### src/rtl/alu_ctrl_mdu.sv
// -----------------------------------------------------------------------------
// alu_ctrl_mdu
//
// Decodes the ALU control code from the instruction class (aluOp) and the
// funct field or opcode (func). The code, the illegal flag and valid_out are
// registered. A multiply/divide launch handshake can optionally be built in.
//
// Compile-time option:
//   ALU_CTRL_MDU_EN - when defined, builds the IDLE/RUN/DONE sequencer and the
//                     counter that drive mdu_start, mdu_op, hilo_we and
//                     stall_out. When undefined, func 0x18-0x1B with aluOp=00
//                     decodes as illegal and the MDU outputs are tied to zero.
//
// Parameters:
//   CTRL_W      width of the ALU control code (>= 4); the code is zero-extended
//   MUL_CYCLES  busy cycles per multiply (>= 1)
//   DIV_CYCLES  busy cycles per divide (>= MUL_CYCLES)
//
// Ports:
//   clk        rising-edge clock
//   reset      synchronous active-high reset
//   valid_in   aluOp/func carry an instruction this cycle
//   aluOp      00 R-type, 01 I-type, 10 memory add, 11 reserved
//   func       R-type funct field or I-type opcode
//   flush      kills the instruction in this stage (no acceptance, no launch)
//   out        registered ALU control code
//   valid_out  out holds an instruction accepted in the previous cycle
//   illegal    registered; the accepted instruction did not decode
//   stall_out  upstream must hold; input is not accepted this cycle
//   mdu_start  one-cycle pulse launching the multiply/divide unit
//   mdu_op     00 mult, 01 multu, 10 div, 11 divu; held while busy
//   hilo_we    one-cycle HI/LO write-enable pulse at completion
// -----------------------------------------------------------------------------
module alu_ctrl_mdu #(
  parameter int CTRL_W     = 4,
  parameter int MUL_CYCLES = 4,
  parameter int DIV_CYCLES = 32
) (
  input  logic              clk,
  input  logic              reset,
  input  logic              valid_in,
  input  logic [1:0]        aluOp,
  input  logic [5:0]        func,
  input  logic              flush,
  output logic [CTRL_W-1:0] out,
  output logic              valid_out,
  output logic              illegal,
  output logic              stall_out,
  output logic              mdu_start,
  output logic [1:0]        mdu_op,
  output logic              hilo_we
);

  logic [3:0]        code_d;
  logic              illegal_d;
  logic              is_mdu_d;
  logic              accept;
  logic [CTRL_W-1:0] out_q;
  logic              illegal_q;
  logic              valid_q;

  // Combinational decode. Every path starts from a clean default so a
  // previous code can never leak into an unlisted encoding.
  always_comb begin
    code_d    = 4'b0000;
    illegal_d = 1'b0;
    is_mdu_d  = 1'b0;
    case (aluOp)
      2'b00: begin
        case (func)
          6'h20: code_d = 4'b0000;
          6'h22: code_d = 4'b0001;
          6'h24: code_d = 4'b0010;
          6'h27: code_d = 4'b0011;
          6'h25: code_d = 4'b0100;
          6'h2A: code_d = 4'b0101;
          6'h18, 6'h19, 6'h1A, 6'h1B: begin
`ifdef ALU_CTRL_MDU_EN
            code_d   = {2'b10, func[1:0]};
            is_mdu_d = 1'b1;
`else
            illegal_d = 1'b1;
`endif
          end
          default: illegal_d = 1'b1;
        endcase
      end
      2'b01: begin
        case (func)
          6'h08:   code_d = 4'b0000;
          6'h09:   code_d = 4'b0001;
          6'h0C:   code_d = 4'b0010;
          6'h0D:   code_d = 4'b0100;
          6'h0A:   code_d = 4'b0101;
          6'h04:   code_d = 4'b0110;
          6'h05:   code_d = 4'b0111;
          6'h01:   code_d = 4'b1100;
          default: illegal_d = 1'b1;
        endcase
      end
      2'b10:   code_d    = 4'b0000;
      default: illegal_d = 1'b1;
    endcase
  end

  assign accept = valid_in & ~stall_out & ~flush;

  // Decode result registers: out/illegal only move on acceptance.
  always_ff @(posedge clk) begin
    if (reset) begin
      out_q     <= '0;
      illegal_q <= 1'b0;
      valid_q   <= 1'b0;
    end else begin
      valid_q <= accept;
      if (accept) begin
        out_q     <= CTRL_W'(code_d);
        illegal_q <= illegal_d;
      end
    end
  end

  assign out       = out_q;
  assign illegal   = illegal_q;
  assign valid_out = valid_q;

`ifdef ALU_CTRL_MDU_EN
  localparam int CNT_W = $clog2(DIV_CYCLES + 1);
  localparam logic [CNT_W-1:0] MUL_LOAD = CNT_W'(MUL_CYCLES - 1);
  localparam logic [CNT_W-1:0] DIV_LOAD = CNT_W'(DIV_CYCLES - 1);

  typedef enum logic [1:0] {
    S_IDLE = 2'b00,
    S_RUN  = 2'b01,
    S_DONE = 2'b10
  } state_t;

  state_t           state_q;
  logic [CNT_W-1:0] cnt_q;
  logic             mdu_start_q;
  logic [1:0]       mdu_op_q;
  logic             hilo_we_q;

  // RUN lasts N cycles (counter N-1 down to 0), DONE one more, so the unit is
  // occupied N+1 cycles from the mdu_start cycle through the hilo_we cycle.
  always_ff @(posedge clk) begin
    if (reset) begin
      state_q     <= S_IDLE;
      cnt_q       <= '0;
      mdu_start_q <= 1'b0;
      mdu_op_q    <= 2'b00;
      hilo_we_q   <= 1'b0;
    end else begin
      mdu_start_q <= 1'b0;
      hilo_we_q   <= 1'b0;
      case (state_q)
        S_IDLE: begin
          if (accept && is_mdu_d) begin
            mdu_start_q <= 1'b1;
            mdu_op_q    <= func[1:0];
            // func[1] separates div/divu from mult/multu
            cnt_q       <= func[1] ? DIV_LOAD : MUL_LOAD;
            state_q     <= S_RUN;
          end
        end
        S_RUN: begin
          if (cnt_q == '0) begin
            state_q   <= S_DONE;
            hilo_we_q <= 1'b1;
          end else begin
            cnt_q <= cnt_q - CNT_W'(1);
          end
        end
        S_DONE:  state_q <= S_IDLE;
        default: state_q <= S_IDLE;
      endcase
    end
  end

  assign stall_out = (state_q != S_IDLE);
  assign mdu_start = mdu_start_q;
  assign mdu_op    = mdu_op_q;
  assign hilo_we   = hilo_we_q;
`else
  assign stall_out = 1'b0;
  assign mdu_start = 1'b0;
  assign mdu_op    = 2'b00;
  assign hilo_we   = 1'b0;
`endif

endmodule

### config.mk
export PLATFORM = ihp-sg13g2
export DESIGN_NAME = alu_ctrl_mdu
export DESIGN_NICKNAME = d
export VERILOG_FILES = /design/src/rtl/alu_ctrl_mdu.sv
export SDC_FILE = /design/constraint.sdc
export NUM_CORES = 1
export LEC_CHECK = 0
export ABC_AREA = 1
export ABC_CLOCK_PERIOD_IN_PS = 800
export BUFFER_PORTS_ARGS = -buffer_cell sg13g2_buf_2
export CORE_AREA = 20 20 83 86
export CTS_BUF_LIST = sg13g2_buf_16
export DETAILED_ROUTE_END_ITERATION = 8
export DIE_AREA = 0 0 103 106
export GPL_TIMING_DRIVEN = 1
export SLEW_MARGIN = 25
export SYNTH_ARGS = -nofsm -noshare
export SYNTH_HDL_FRONTEND = slang
export SYNTH_SLANG_ARGS = --single-unit
### constraint.sdc
create_clock -name clk -period 0.8 [get_ports clk]
set_input_delay 0.12 -clock clk [delete_from_list [all_inputs] [get_ports clk]]
set_output_delay 0.12 -clock clk [all_outputs]
set_load 0.02 [all_outputs]
; Yosys cells after proc, flatten, opt, wreduce, memory -nomap -nowiden
; Cells that the tools add are included.
[op_classes]
n_eq_ne = 16
muxes = 6
bitwise = 2
reduce_logical = 3
[ops]
columns = cell, n
row1 = 6-bit equality test (second input constant), 6
row2 = 6-bit by 4-bit equality test with 1-bit output (second input constant), 5
row3 = 4-bit one-hot mux with 7 select lines, 1
row4 = 3-bit one-hot mux with 5 select lines, 1
row5 = 6-bit by 3-bit equality test with 1-bit output (second input constant), 2
row6 = 4-bit one-hot mux with 2 select lines, 1
row7 = 8-bit OR reduction, 1
row8 = 6-bit by 1-bit equality test with 1-bit output (second input constant), 1
row9 = 6-bit OR reduction, 1
row10 = 1-bit one-hot mux with 3 select lines, 1
row11 = 2-bit by 1-bit equality test with 1-bit output (second input constant), 1
row12 = 2-bit equality test (second input constant), 1
row13 = 2-bit logical NOT, 1
row14 = 1-bit two-way mux, 2
row15 = 1-bit bitwise AND, 1
row16 = 1-bit NOT, 1
[totals]
reg_bits = 6
in_bits = 12
output_inout_bits = 11
wordCells = 30

; Depth between registers and ports, before layout
; Gate-level depths: netlist (run 1).
[depth]
ltp_word = 4
ltp_mapped = 9
depth_no_buf = 9

; Least setup slack after synthesis (run 1)
; No wires, ideal clock.
[synth_path]
path_type = input to register
start = input func[5]
end = register illegal_q, in the netlist illegal
setup_ns = 0.118
t_arrival_ns = 0.573
required_ns = 0.682
slack_ns = 0.110
stages = 8
n_path_buf = 0
cell_sequence = inv_4 > nor2_2 > nand2_2 > o21ai_1 > inv_1 > nand2_1 > nor2b_1 > nor2b_1
[synth_between]
elab_chain_cells = 4
word_cells_on_any_way = 19
cone_classes = eq/ne (14) / mux (3) / reduce/logical (2)
[synth_rtl]
columns = item, line
row1 = from (decl), 43  ; input logic [5:0] func,
row2 = 6-bit by 1-bit equality test with 1-bit output (tied with other cells), 89  ; case (func)
row3 = 8-bit OR reduction (no source line) / 6-bit OR reduction (equally long branches), -
row4 = "1-bit two-way mux, on equally long branches", "89, 70"
row5 = 1-bit one-hot mux with 3 select lines (*), 68  ; case (aluOp)
row6 = to (signal assigned), 118  ; illegal_q <= illegal_d;
row7 = to (decl), 59  ; logic illegal_q;
; Mark *: on every way between the ends. The rest lies on a longest branch, timed or not.
; A chain may end at the register's enable or synchronous reset.

; Final worst setup path (run 1)
; Ends and elaborated chain as after synthesis.

==> results.rst, run 1 <==
.. list-table::
   :header-rows: 1

   * - Metric
     - Value
   * - Result of the run
     - complete, no violations
   * - Count of warnings emitted by yosys
     - 1
   * - Antenna viol nets, final
     - 0
   * - Area growth from synthesis to layout
     - 41.1%
   * - Die Outline Area
     - between 10000 and 15000 sq um
   * - Final net count
     - ~130
   * - Transition time at the pin with the least slew margin
     - 0.122 ns
   * - Most used flip-flop cell after synthesis
     - sg13g2_dfrbpq_1
   * - Final Hold Fails
     - 0
   * - Fraction of final layout cells with drive strength greater than 1
     - 0.292
   * - Via total after detailed routing
     - roughly 600
   * - Tightest hold margin
     - around 0.13 ns
   * - CP startpoint
     - func[5]
   * - Num CTS Buffers
     - 3
   * - Post-detailed-route wirelength per cell
     - ~18 microns
   * - Core box area
     - ~3800 sq um
   * - Final wirelength
     - 2.19 mm
   * - Master cell of the clock root buffer
     - sg13g2_buf_16
   * - Share of Yosys cell area claimed by the top area cell type
     - 0.306
   * - Site row count
     - 16
   * - Post-route clock period utilization
     - 0.894
   * - Post-synthesis register bit count
     - 6
   * - Number of global-route vias before repair
     - 652
   * - Total design power
     - between 1 and 1.5 mW
   * - Number of top-level design ports
     - 23
   * - Pin count of the biggest net entering global routing
     - 7
   * - Metal4 Use GR
     - 0
   * - Static leakage power
     - 155 nW
   * - Number of max-fanout violations in the final report
     - 0
   * - PortBufs
     - 17
   * - Length of routed Metal3 wiring
     - between 1 and 1.5 mm
   * - Worst reg2reg endpoint
     - illegal
   * - Post-synthesis cell type count
     - 19
   * - Post-route standard cell area excluding fillers
     - about 1400 sq um
   * - Maximum fanout along the worst path
     - 4
   * - Cell count of the worst reg-to-reg path
     - 3
   * - Endpoint kind of the worst setup timing path
     - register
   * - Initial core utilization
     - 0.255
   * - Busiest layer in global routing
     - Metal2
   * - Reg clk slew, reported paths
     - 0.02 ns
   * - Clock sink count
     - 6
   * - Total congestion overflow
     - 0
   * - Metal2 usage
     - 0.0786
   * - Routed Metal2 length
     - approximately 1000 microns
   * - GRT Total Usage
     - 0.0325
   * - Data required time of the critical path
     - 0.80 ns
   * - Iteration-0 DRC Markers
     - 40
   * - Horizontal die dimension
     - about 100 microns
   * - Unrepaired setup endpoints after global routing
     - false
   * - Metal4 wire length
     - roughly 11 microns
   * - N_diodes
     - 0
   * - Synth top cells by count
     - sg13g2_nor2_1, sg13g2_nand2_1, sg13g2_a21oi_1
   * - Power per unit of standard cell area
     - around 900 nW/um^2
   * - Post-detailed-route via-to-cell ratio
     - around 4.9
   * - Worst min path class
     - in2reg
   * - Clock latency on the worst-skew pair
     - 0.12 ns
   * - Die boundary height
     - roughly 110 microns
   * - Pins Over Slew Limit
     - 0
   * - Final RePlAce weighted congestion
     - 0.507
   * - Gate Count Post-Synth
     - 86
   * - Critical register-to-register path startpoint
     - illegal
   * - Crit path kind
     - in2reg
   * - Worst rel slew slack
     - 0.951
   * - Clock tree from TritonCTS
     - built
   * - Avg Inst Size Synth
     - about 11 sq um
   * - H-tree lvl count
     - 1
   * - Tap Count
     - 0
   * - Post-layout min period
     - 0.716 ns
   * - Endpoint arrival time on the critical path
     - 0.72 ns
   * - Clock tree buffer depth
     - 2
   * - Antenna violations before repair
     - 0
   * - Final worst clock skew
     - 0 ns
   * - TritonRoute pass-1 iters
     - 4
   * - Synth area leader
     - sg13g2_dfrbpq_1
   * - Startpoint type of the worst setup path
     - input pin
   * - Metal3 usage
     - 0.0546
   * - Netlist Area Pre-Place
     - 962 sq um
   * - Achievable clock frequency
     - approximately 1400 MHz
   * - Worst-case vdd ir drop
     - 2.91 mV
   * - Most instantiated library cell after synthesis
     - sg13g2_nor2_1
   * - HPWL after DPL
     - 1.88 mm
   * - Dpl cell area
     - 1220 sq um
   * - Share of synthesized area occupied by flip-flops and latches
     - 0.306
   * - Wire length of the first global-routing pass
     - 3.66 mm
   * - Final-report setup violation count
     - 0
   * - Cells taking the most area after synthesis
     - sg13g2_dfrbpq_1, sg13g2_nor2_1, sg13g2_nand2_1
   * - Slack of the worst reg-to-reg path
     - 0.31 ns
   * - End point of the critical path
     - illegal
   * - Number of max-cap violations
     - 0
   * - DRC errors left
     - 0
## stage by stage
step | instances | setup slack [ns] | utilization | TNS [ns]
finish | 120 | 0.0844 | 0.360 | 0
global route | 120 | 0.00431 | 0.360 | 0
CTS | 120 | 0.0781 | 0.359 | 0
detailed placement | 117 | -0.0484 | 0.323 | -0.150
global placement | 117 | -0.0388 | 0.323 | -0.0796
floorplan | 95 | 0.110 | - | 0
## state kept, by name, summed over array words and instances (netlist names)
signal / flops
valid_out: 1
illegal: 1
out: 4
## area by class of cell
class                      count  area [sq um]
timing repair buffer          27           227
sequential                     6           294
fill                         268          2420
multi-input combinational     63           553
inverter                      10          67.1
tie                           11          79.8
clock buffer                   3           136
## report_power, final
| group | total, mW | switching [mW] | internal (mW) |
|---|---|---|---|
| logic | 0.144 | 0.0878 | 0.0566 |
| clock network | 0.672 | 0.128 | 0.544 |
| registers | 0.431 | 0.00469 | 0.427 |
| total | 1.25 | 0.221 | 1.03 |
## kinds of logic (layout without fill, tap and decap cells)
group,Yosys count,after routing,synth area share
buffers and inverters,15,40,0.108
DFF,6,6,0.306
other,2,11,0.0151
and+or+nand+nor,48,48,0.430
AOI/OAI and AO/OA,15,15,0.142
## cells in the final DEF (no fill, tap or decap), types with 3 or more instances in the layout
cell type	instances
sg13g2_nand3_1	5
sg13g2_nand2_2	3
sg13g2_o21ai_1	7
sg13g2_nor2b_1	6
sg13g2_inv_1	5
sg13g2_buf_16	3
sg13g2_inv_2	4
sg13g2_nor2_2	6
sg13g2_nor3_1	3
sg13g2_nand2_1	10
sg13g2_a21oi_1	8
sg13g2_dfrbpq_1	6
sg13g2_buf_2	17
sg13g2_tielo	5
sg13g2_tiehi	6
sg13g2_nor2_1	12
sg13g2_buf_1	10
## layer usage
layer / share of wire / vias up
Metal1: - / 332
Metal2: 0.46 / 254
Metal3: 0.54 / 6
Metal4: 0.0050 / 0
Metal5: 0 / -
## critical path, stage by stage
cell            delay [ns]
sg13g2_buf_2          0.07
sg13g2_inv_4          0.03
sg13g2_nor2_2         0.07
sg13g2_nand2_2        0.08
sg13g2_o21ai_1        0.14
sg13g2_inv_1          0.05
sg13g2_nand2_1        0.03
sg13g2_nor2b_1        0.09
sg13g2_nor2b_1        0.03
## worst min-delay path by stage
stage,cells past startpoint,start,to
finish,2,reset,valid_out
global route,2,reset,valid_out
CTS,2,reset,valid_out
detailed placement,2,reset,valid_out
global placement,2,reset,valid_out
floorplan,1,reset,valid_out
## timing repair
action                     CTS  global route
setup endpoints to repair    0             1
resized for setup            0             1
hold buffers                 0             0
setup buffers                0             0
hold endpoints to repair     0             0
(Power assumes the default switching activity.)
==> inputs of run 2 (changes only) <==
--- a/config.mk
+++ b/config.mk
@@ -13,6 +13,8 @@
 export DETAILED_ROUTE_END_ITERATION = 8
 export DIE_AREA = 0 0 103 106
 export GPL_TIMING_DRIVEN = 1
+export RECOVER_POWER = 25
+export REMOVE_ABC_BUFFERS = 1
 export SLEW_MARGIN = 25
 export SYNTH_ARGS = -nofsm -noshare
 export SYNTH_HDL_FRONTEND = slang
==> run 2 against run 1 <==
  * Critical path depth decreased by 1
  * Worst setup slack about the same
  * Clock power shrank 0.9%
  * Sequential share of layout area unchanged
  * Sequential cell count stayed put
==> results.rst, run 2 (synthesis gave the netlist of run 1 again) <==
.. list-table::
   :header-rows: 1

   * - Metric
     - Value
   * - Result of the run
     - complete, no violations
   * - Number of max-fanout violations in the final report
     - 0 (unchanged)
   * - Most frequent standard cell in the layout excluding fill and tap cells
     - sg13g2_buf_2
   * - Fraction of final layout cells with drive strength greater than 1
     - 0.283 (-0.00833)
   * - GRT Total Usage
     - 0.0294 (-0.00308)
   * - Top layer used by detailed routing
     - Metal3
   * - Number of flip-flops in the largest register
     - 4 (unchanged)
   * - Die Outline Area
     - 10900 sq um (unchanged)
   * - Worst-case vdd ir drop
     - 1.59 mV (-45%)
   * - Unrepaired setup endpoints after global routing
     - false
   * - Horizontal die dimension
     - 103 microns (unchanged)
   * - Post-layout min period
     - 0.716 ns (+0.000157 ns)
   * - Startpoint type of the worst setup path
     - input pin
   * - Total congestion overflow
     - 0 (unchanged)
   * - Worst min path class
     - in2reg
   * - Total negative slack for setup checks
     - 0 ns (unchanged)
   * - TritonRoute pass-1 iters
     - 2 (-2)
   * - Routed Metal2 length
     - 973 microns (-2.6%)
   * - Achievable clock frequency
     - 1400 MHz (about the same)
   * - Pin count of the biggest net entering global routing
     - 7 (unchanged)
   * - Metal4 wire length
     - 0 microns (-100%)
   * - Final worst clock skew
     - 0 ns (unchanged)
   * - Gate family responsible for the most delay along the worst path
     - simple AND/OR/NAND/NOR gates
   * - Tap Count
     - 0 (unchanged)
   * - Initial core utilization
     - 0.255 (unchanged)
   * - Post-detailed-route wirelength per cell
     - 17.9 microns (-1.7%)
   * - Library cell contributing the largest single delay on the critical path
     - sg13g2_nor2b_1
   * - Clock latency on the worst-skew pair
     - 0.12 ns (about the same)
   * - DRC errors left
     - 0 (unchanged)
   * - Master cell of the clock root buffer
     - sg13g2_buf_16
   * - Length of routed Metal3 wiring
     - 1.18 mm (about the same)
   * - Endpoint kind of the worst setup timing path
     - register
   * - Data required time of the critical path
     - 0.79 ns (about the same)
   * - Clock tree buffer depth
     - 2 (unchanged)
   * - Endpoint arrival time on the critical path
     - 0.71 ns (about the same)
   * - Core box area
     - 3770 sq um (unchanged)
   * - Transition time at the pin with the least slew margin
     - 0.121 ns (-0.000344 ns)
   * - Maximum fanout along the worst path
     - 5 (+1)
   * - Slowest stage delay, CP
     - 0.14 ns (about the same)
   * - Wire length of the first global-routing pass
     - 3.43 mm (-6.5%)
   * - Final Hold Fails
     - 0 (unchanged)
   * - N_diodes
     - 0 (unchanged)
   * - Total design power
     - 1.24 mW (-0.43%)
   * - Clock tree from TritonCTS
     - built
   * - Number of max-cap violations
     - 0 (unchanged)
   * - Tightest hold margin
     - 0.136 ns (+0.00160 ns)
   * - Post-route clock period utilization
     - 0.895 (about the same)
   * - Number of top-level design ports
     - 23 (unchanged)
   * - Antenna viol nets, final
     - 0 (unchanged)
   * - Final net count
     - 134 (unchanged)
   * - Clock sink count
     - 6 (unchanged)
   * - Via total after detailed routing
     - 584 (-1.4%)
   * - Power per unit of standard cell area
     - 915 nW/um^2 (-0.43%)
   * - Number of global-route vias before repair
     - 635 (-2.6%)
   * - Pins Over Slew Limit
     - 0 (unchanged)
   * - WP buf/inv
     - 2 (-1)
   * - Static leakage power
     - 157 nW (+1.3%)
   * - PortBufs
     - 17 (unchanged)
   * - Post-detailed-route via-to-cell ratio
     - 4.87 (-1.4%)
   * - Reg clk slew, reported paths
     - 0.02 ns (about the same)
   * - Number of fill cells
     - 262 (-2.2%)
   * - Area growth from synthesis to layout
     - 41.1% (unchanged)
   * - Final RePlAce weighted congestion
     - 0.540 (+6.4%)
   * - Worst-path cell chain
     - buf_2 -> inv_2 -> nor2_1 -> nor2b_1 -> nor2_2 -> a21oi_1 -> nor2b_1 -> nor2_1
   * - Iteration-0 DRC Markers
     - 27 (-33%)
   * - Antenna violations before repair
     - 0 (unchanged)
   * - Worst rel slew slack
     - 0.952 (about the same)
   * - Die boundary height
     - 106 microns (unchanged)
   * - HPWL after DPL
     - 1.84 mm (-2.1%)
   * - Most frequent cells in the layout
     - sg13g2_buf_2, sg13g2_nor2_1, sg13g2_nand2_1, sg13g2_buf_1, sg13g2_a21oi_1
   * - Num CTS Buffers
     - 3 (unchanged)
   * - Site row count
     - 16 (unchanged)
   * - Final-report setup violation count
     - 0 (unchanged)
   * - Crit path kind
     - in2reg
   * - Final wirelength
     - 2.15 mm (-1.7%)
   * - H-tree lvl count
     - 1 (unchanged)
run 2: final cells by class:
class                      instances  area [sq um]  share of cell area
multi-input combinational         63           557               0.410
sequential                         6           294               0.217
timing repair buffer              27           225               0.166
clock buffer                       3           136               0.100
tie                               11          79.8              0.0588
inverter                          10          65.3              0.0481
run 2: path summary, 6_finish.rpt:
check / slack, ns / from / depth (start not counted) / endpoint
min reg2reg: 0.33 / out[1] / 2 / out[1]
min: 0.14 / reset / 2 / valid_out
max reg2reg: 0.31 / illegal / 3 / illegal
max: 0.08 / func[2] / 8 / out[2]
run 2: timing repair:
item / in CTS / in global routing
endpoints found under the setup margin: 0 / 2
hold buffers: 0 / 0
setup buffers: 0 / 0
gates resized for setup: 0 / 2
run 2: worst register-to-register path: cells and delay by family (launching register included):
family,cells,stage delay [ns]
AO/OA/AOI/OAI,1,0.07
buffers and inverters,1,0.03
flip-flops,1,0.17
AND/OR/NAND/NOR,1,0.10
run 2: where the power goes:
group,internal (mW),switching (mW),total [mW]
sequential,0.427,0.00443,0.431
combinational,0.0567,0.0886,0.145
clock,0.544,0.122,0.666
run 2: through the flow:
stage                util  setup slack (ns)  instances  cell area, sq um
floorplan               -             0.110         90               991
finish              0.360            0.0842        120              1360
global route        0.360           0.00213        120              1360
global placement    0.323           -0.0321        117              1220
CTS                 0.359            0.0808        120              1350
detailed placement  0.323           -0.0425        117              1220
run 2: per-layer routing:
| metal | global-route usage | vias to the layer above |
|---|---|---|
| Metal1 | - | 330 |
| Metal5 | 0 | - |
| Metal4 | 0 | 0 |
| Metal2 | 0.0630 | 254 |
| Metal3 | 0.0553 | 0 |
==> inputs of run 3 (changes only) <==
--- a/config.mk
+++ b/config.mk
@@ -13,7 +13,6 @@
 export DETAILED_ROUTE_END_ITERATION = 8
 export DIE_AREA = 0 0 103 106
 export GPL_TIMING_DRIVEN = 1
-export RECOVER_POWER = 25
 export REMOVE_ABC_BUFFERS = 1
 export SLEW_MARGIN = 25
 export SYNTH_ARGS = -nofsm -noshare
==> run 3 against run 2 <==
  * Via count fell by 0.34%
  * First-iteration DRC count did not move
  * Register-to-register slack barely moved
  * Critical endpoint unchanged
==> results.rst, run 3 (synthesis gave the netlist of run 1 again) <==
.. list-table::
   :header-rows: 1

   * - Metric
     - Value
   * - Post-route clock period utilization
     - 0.895 (about the same)
   * - Endpoint arrival time on the critical path
     - 0.71 ns (about the same)
   * - Number of max-fanout violations in the final report
     - 0 (unchanged)
   * - HPWL after DPL
     - 1.84 mm (unchanged)
   * - Transition time at the pin with the least slew margin
     - 0.120 ns (-0.00178 ns)
   * - Clock tree buffer depth
     - 2 (unchanged)
   * - Most frequent standard cell in the layout excluding fill and tap cells
     - sg13g2_buf_2
   * - Die boundary height
     - 106 microns (unchanged)
   * - H-tree lvl count
     - 1 (unchanged)
   * - Wire length of the first global-routing pass
     - 3.43 mm (unchanged)
   * - Most frequent cells in the layout
     - sg13g2_buf_2, sg13g2_nor2_1, sg13g2_nand2_1
   * - Via total after detailed routing
     - 582 (-0.34%)
   * - Layout Cells excl Fill
     - 120 (unchanged)
   * - Final RePlAce weighted congestion
     - 0.540 (unchanged)
   * - Gate family responsible for the most delay along the worst path
     - simple AND/OR/NAND/NOR gates
   * - Fraction of final layout cells with drive strength greater than 1
     - 0.300 (+0.0167)
   * - Core box area
     - 3770 sq um (unchanged)
   * - WP buf/inv
     - 2 (unchanged)
   * - Number of max-cap violations
     - 0 (unchanged)
   * - Pins Over Slew Limit
     - 0 (unchanged)
   * - Number of top-level design ports
     - 23 (unchanged)
   * - Unrepaired setup endpoints after global routing
     - false
   * - Final Hold Fails
     - 0 (unchanged)
   * - Total congestion overflow
     - 0 (unchanged)
   * - DRC errors left
     - 0 (unchanged)
   * - PortBufs
     - 17 (unchanged)
   * - Post-detailed-route wirelength per cell
     - 17.9 microns (about the same)
   * - Clock latency on the worst-skew pair
     - 0.12 ns (about the same)
   * - Maximum fanout along the worst path
     - 5 (unchanged)
   * - Die Outline Area
     - 10900 sq um (unchanged)
   * - Master cell of the clock root buffer
     - sg13g2_buf_16
   * - # hold bufs at CTS
     - 0 (unchanged)
   * - Iteration-0 DRC Markers
     - 27 (unchanged)
   * - Clock tree from TritonCTS
     - built
   * - Final net count
     - 134 (unchanged)
   * - Antenna viol nets, final
     - 0 (unchanged)
   * - Reg clk slew, reported paths
     - 0.02 ns (about the same)
   * - Worst-case vdd ir drop
     - 1.59 mV (about the same)
   * - Fraction of the core area covered by cells at the end of the flow
     - 0.361 (+0.000962)
   * - Area taken by flip-flops and latches
     - 294 sq um (unchanged)
   * - Clock sink count
     - 6 (unchanged)
   * - Tightest hold margin
     - 0.136 ns (+0.0000530 ns)
   * - N_diodes
     - 0 (unchanged)
   * - Final-report setup violation count
     - 0 (unchanged)
   * - Tap Count
     - 0 (unchanged)
   * - Number of global-route vias before repair
     - 635 (unchanged)
   * - TritonRoute pass-1 iters
     - 2 (unchanged)
   * - Horizontal die dimension
     - 103 microns (unchanged)
   * - Number of fill cells
     - 260 (-0.76%)
   * - Number of cells upsized or downsized after cts
     - 0 (unchanged)
   * - Site row count
     - 16 (unchanged)
   * - Power per unit of standard cell area
     - 913 nW/um^2 (-0.22%)
   * - Library cell contributing the largest single delay on the critical path
     - sg13g2_nor2b_1
   * - Worst min path class
     - in2reg
   * - Final worst clock skew
     - 0 ns (unchanged)
   * - GRT Total Usage
     - 0.0294 (unchanged)
   * - Post-detailed-route via-to-cell ratio
     - 4.85 (-0.34%)
   * - Worst rel slew slack
     - 0.952 (about the same)
   * - Static leakage power
     - 157 nW (about the same)
   * - Final wirelength
     - 2.15 mm (about the same)
   * - Number of flip-flops in the largest register
     - 4 (unchanged)
   * - Area growth from synthesis to layout
     - 41.5%
   * - Num CTS Buffers
     - 3 (unchanged)
   * - Achievable clock frequency
     - 1400 MHz (about the same)
   * - Area of the multi-input gates
     - 557 sq um (unchanged)
   * - Result of the run
     - complete, no violations
   * - Worst-path cell chain
     - buf_2 -> inv_2 -> nor2_1 -> nor2b_1 -> nor2_2 -> a21oi_1 -> nor2b_1 -> nor2_1
   * - Slowest stage delay, CP
     - 0.14 ns (about the same)
   * - Pin count of the biggest net entering global routing
     - 7 (unchanged)
   * - Crit path kind
     - in2reg
   * - Initial core utilization
     - 0.255 (unchanged)
   * - Post-Place Cells
     - 117 (unchanged)
   * - Post-layout min period
     - 0.716 ns (+0.000167 ns)
   * - Endpoint kind of the worst setup timing path
     - register
   * - Antenna violations before repair
     - 0 (unchanged)
   * - Count of buffers added by post-CTS timing repair for setup
     - 0 (unchanged)
   * - Data required time of the critical path
     - 0.79 ns (about the same)
   * - Startpoint type of the worst setup path
     - input pin
-- run 3: final timing paths --
| kind | startpoint | to | slack (ns) | cells after the start |
|---|---|---|---|---|
| setup / recovery | func[2] | out[2] | 0.08 | 8 |
| hold / removal | reset | valid_out | 0.14 | 2 |
| setup reg to reg | illegal | illegal | 0.31 | 3 |
| hold reg to reg | out[1] | out[1] | 0.33 | 2 |
-- run 3: area by class of cell --
class / instances / area share
Tie cell: 11 / 0.0587
Clock buffer: 3 / 0.100
Multi-Input combinational cell: 63 / 0.409
Sequential cell: 6 / 0.216
Timing Repair Buffer: 27 / 0.167
Inverter: 10 / 0.0493
-- run 3: where the power goes --
part	internal [mW]	switching (mW)
registers	0.427	0.00447
clock network	0.544	0.122
logic	0.0573	0.0888
total	1.03	0.215
-- run 3: layer usage --
| layer | part of all wire | wire length, microns | up-vias | track usage |
|---|---|---|---|---|
| Metal5 | 0 | 0 | - | 0 |
| Metal4 | 0 | 0 | 0 | 0 |
| Metal3 | 0.55 | 1180 | 0 | 0.0553 |
| Metal2 | 0.45 | 970 | 252 | 0.0630 |
| Metal1 | - | - | 330 | - |
-- run 3: per-stage QoR --
step / TNS [ns] / power, mW / instance area (sq um) / setup WS [ns]
after floorplan: 0 / 0.514 / 991 / 0.110
after global placement: -0.0883 / 0.574 / 1220 / -0.0321
after detailed placement: -0.135 / 0.576 / 1220 / -0.0425
after CTS: 0 / 1.25 / 1350 / 0.0808
after global routing: 0 / 1.29 / 1360 / 0.00217
final: 0 / 1.24 / 1360 / 0.0841
-- run 3: worst reg2reg max path: cells and delay by family (launching register included) --
family          cells  stage delay [ns]
compound gates      1             0.07
simple gates        1             0.10
buf+inv             1             0.03
flops               1             0.17
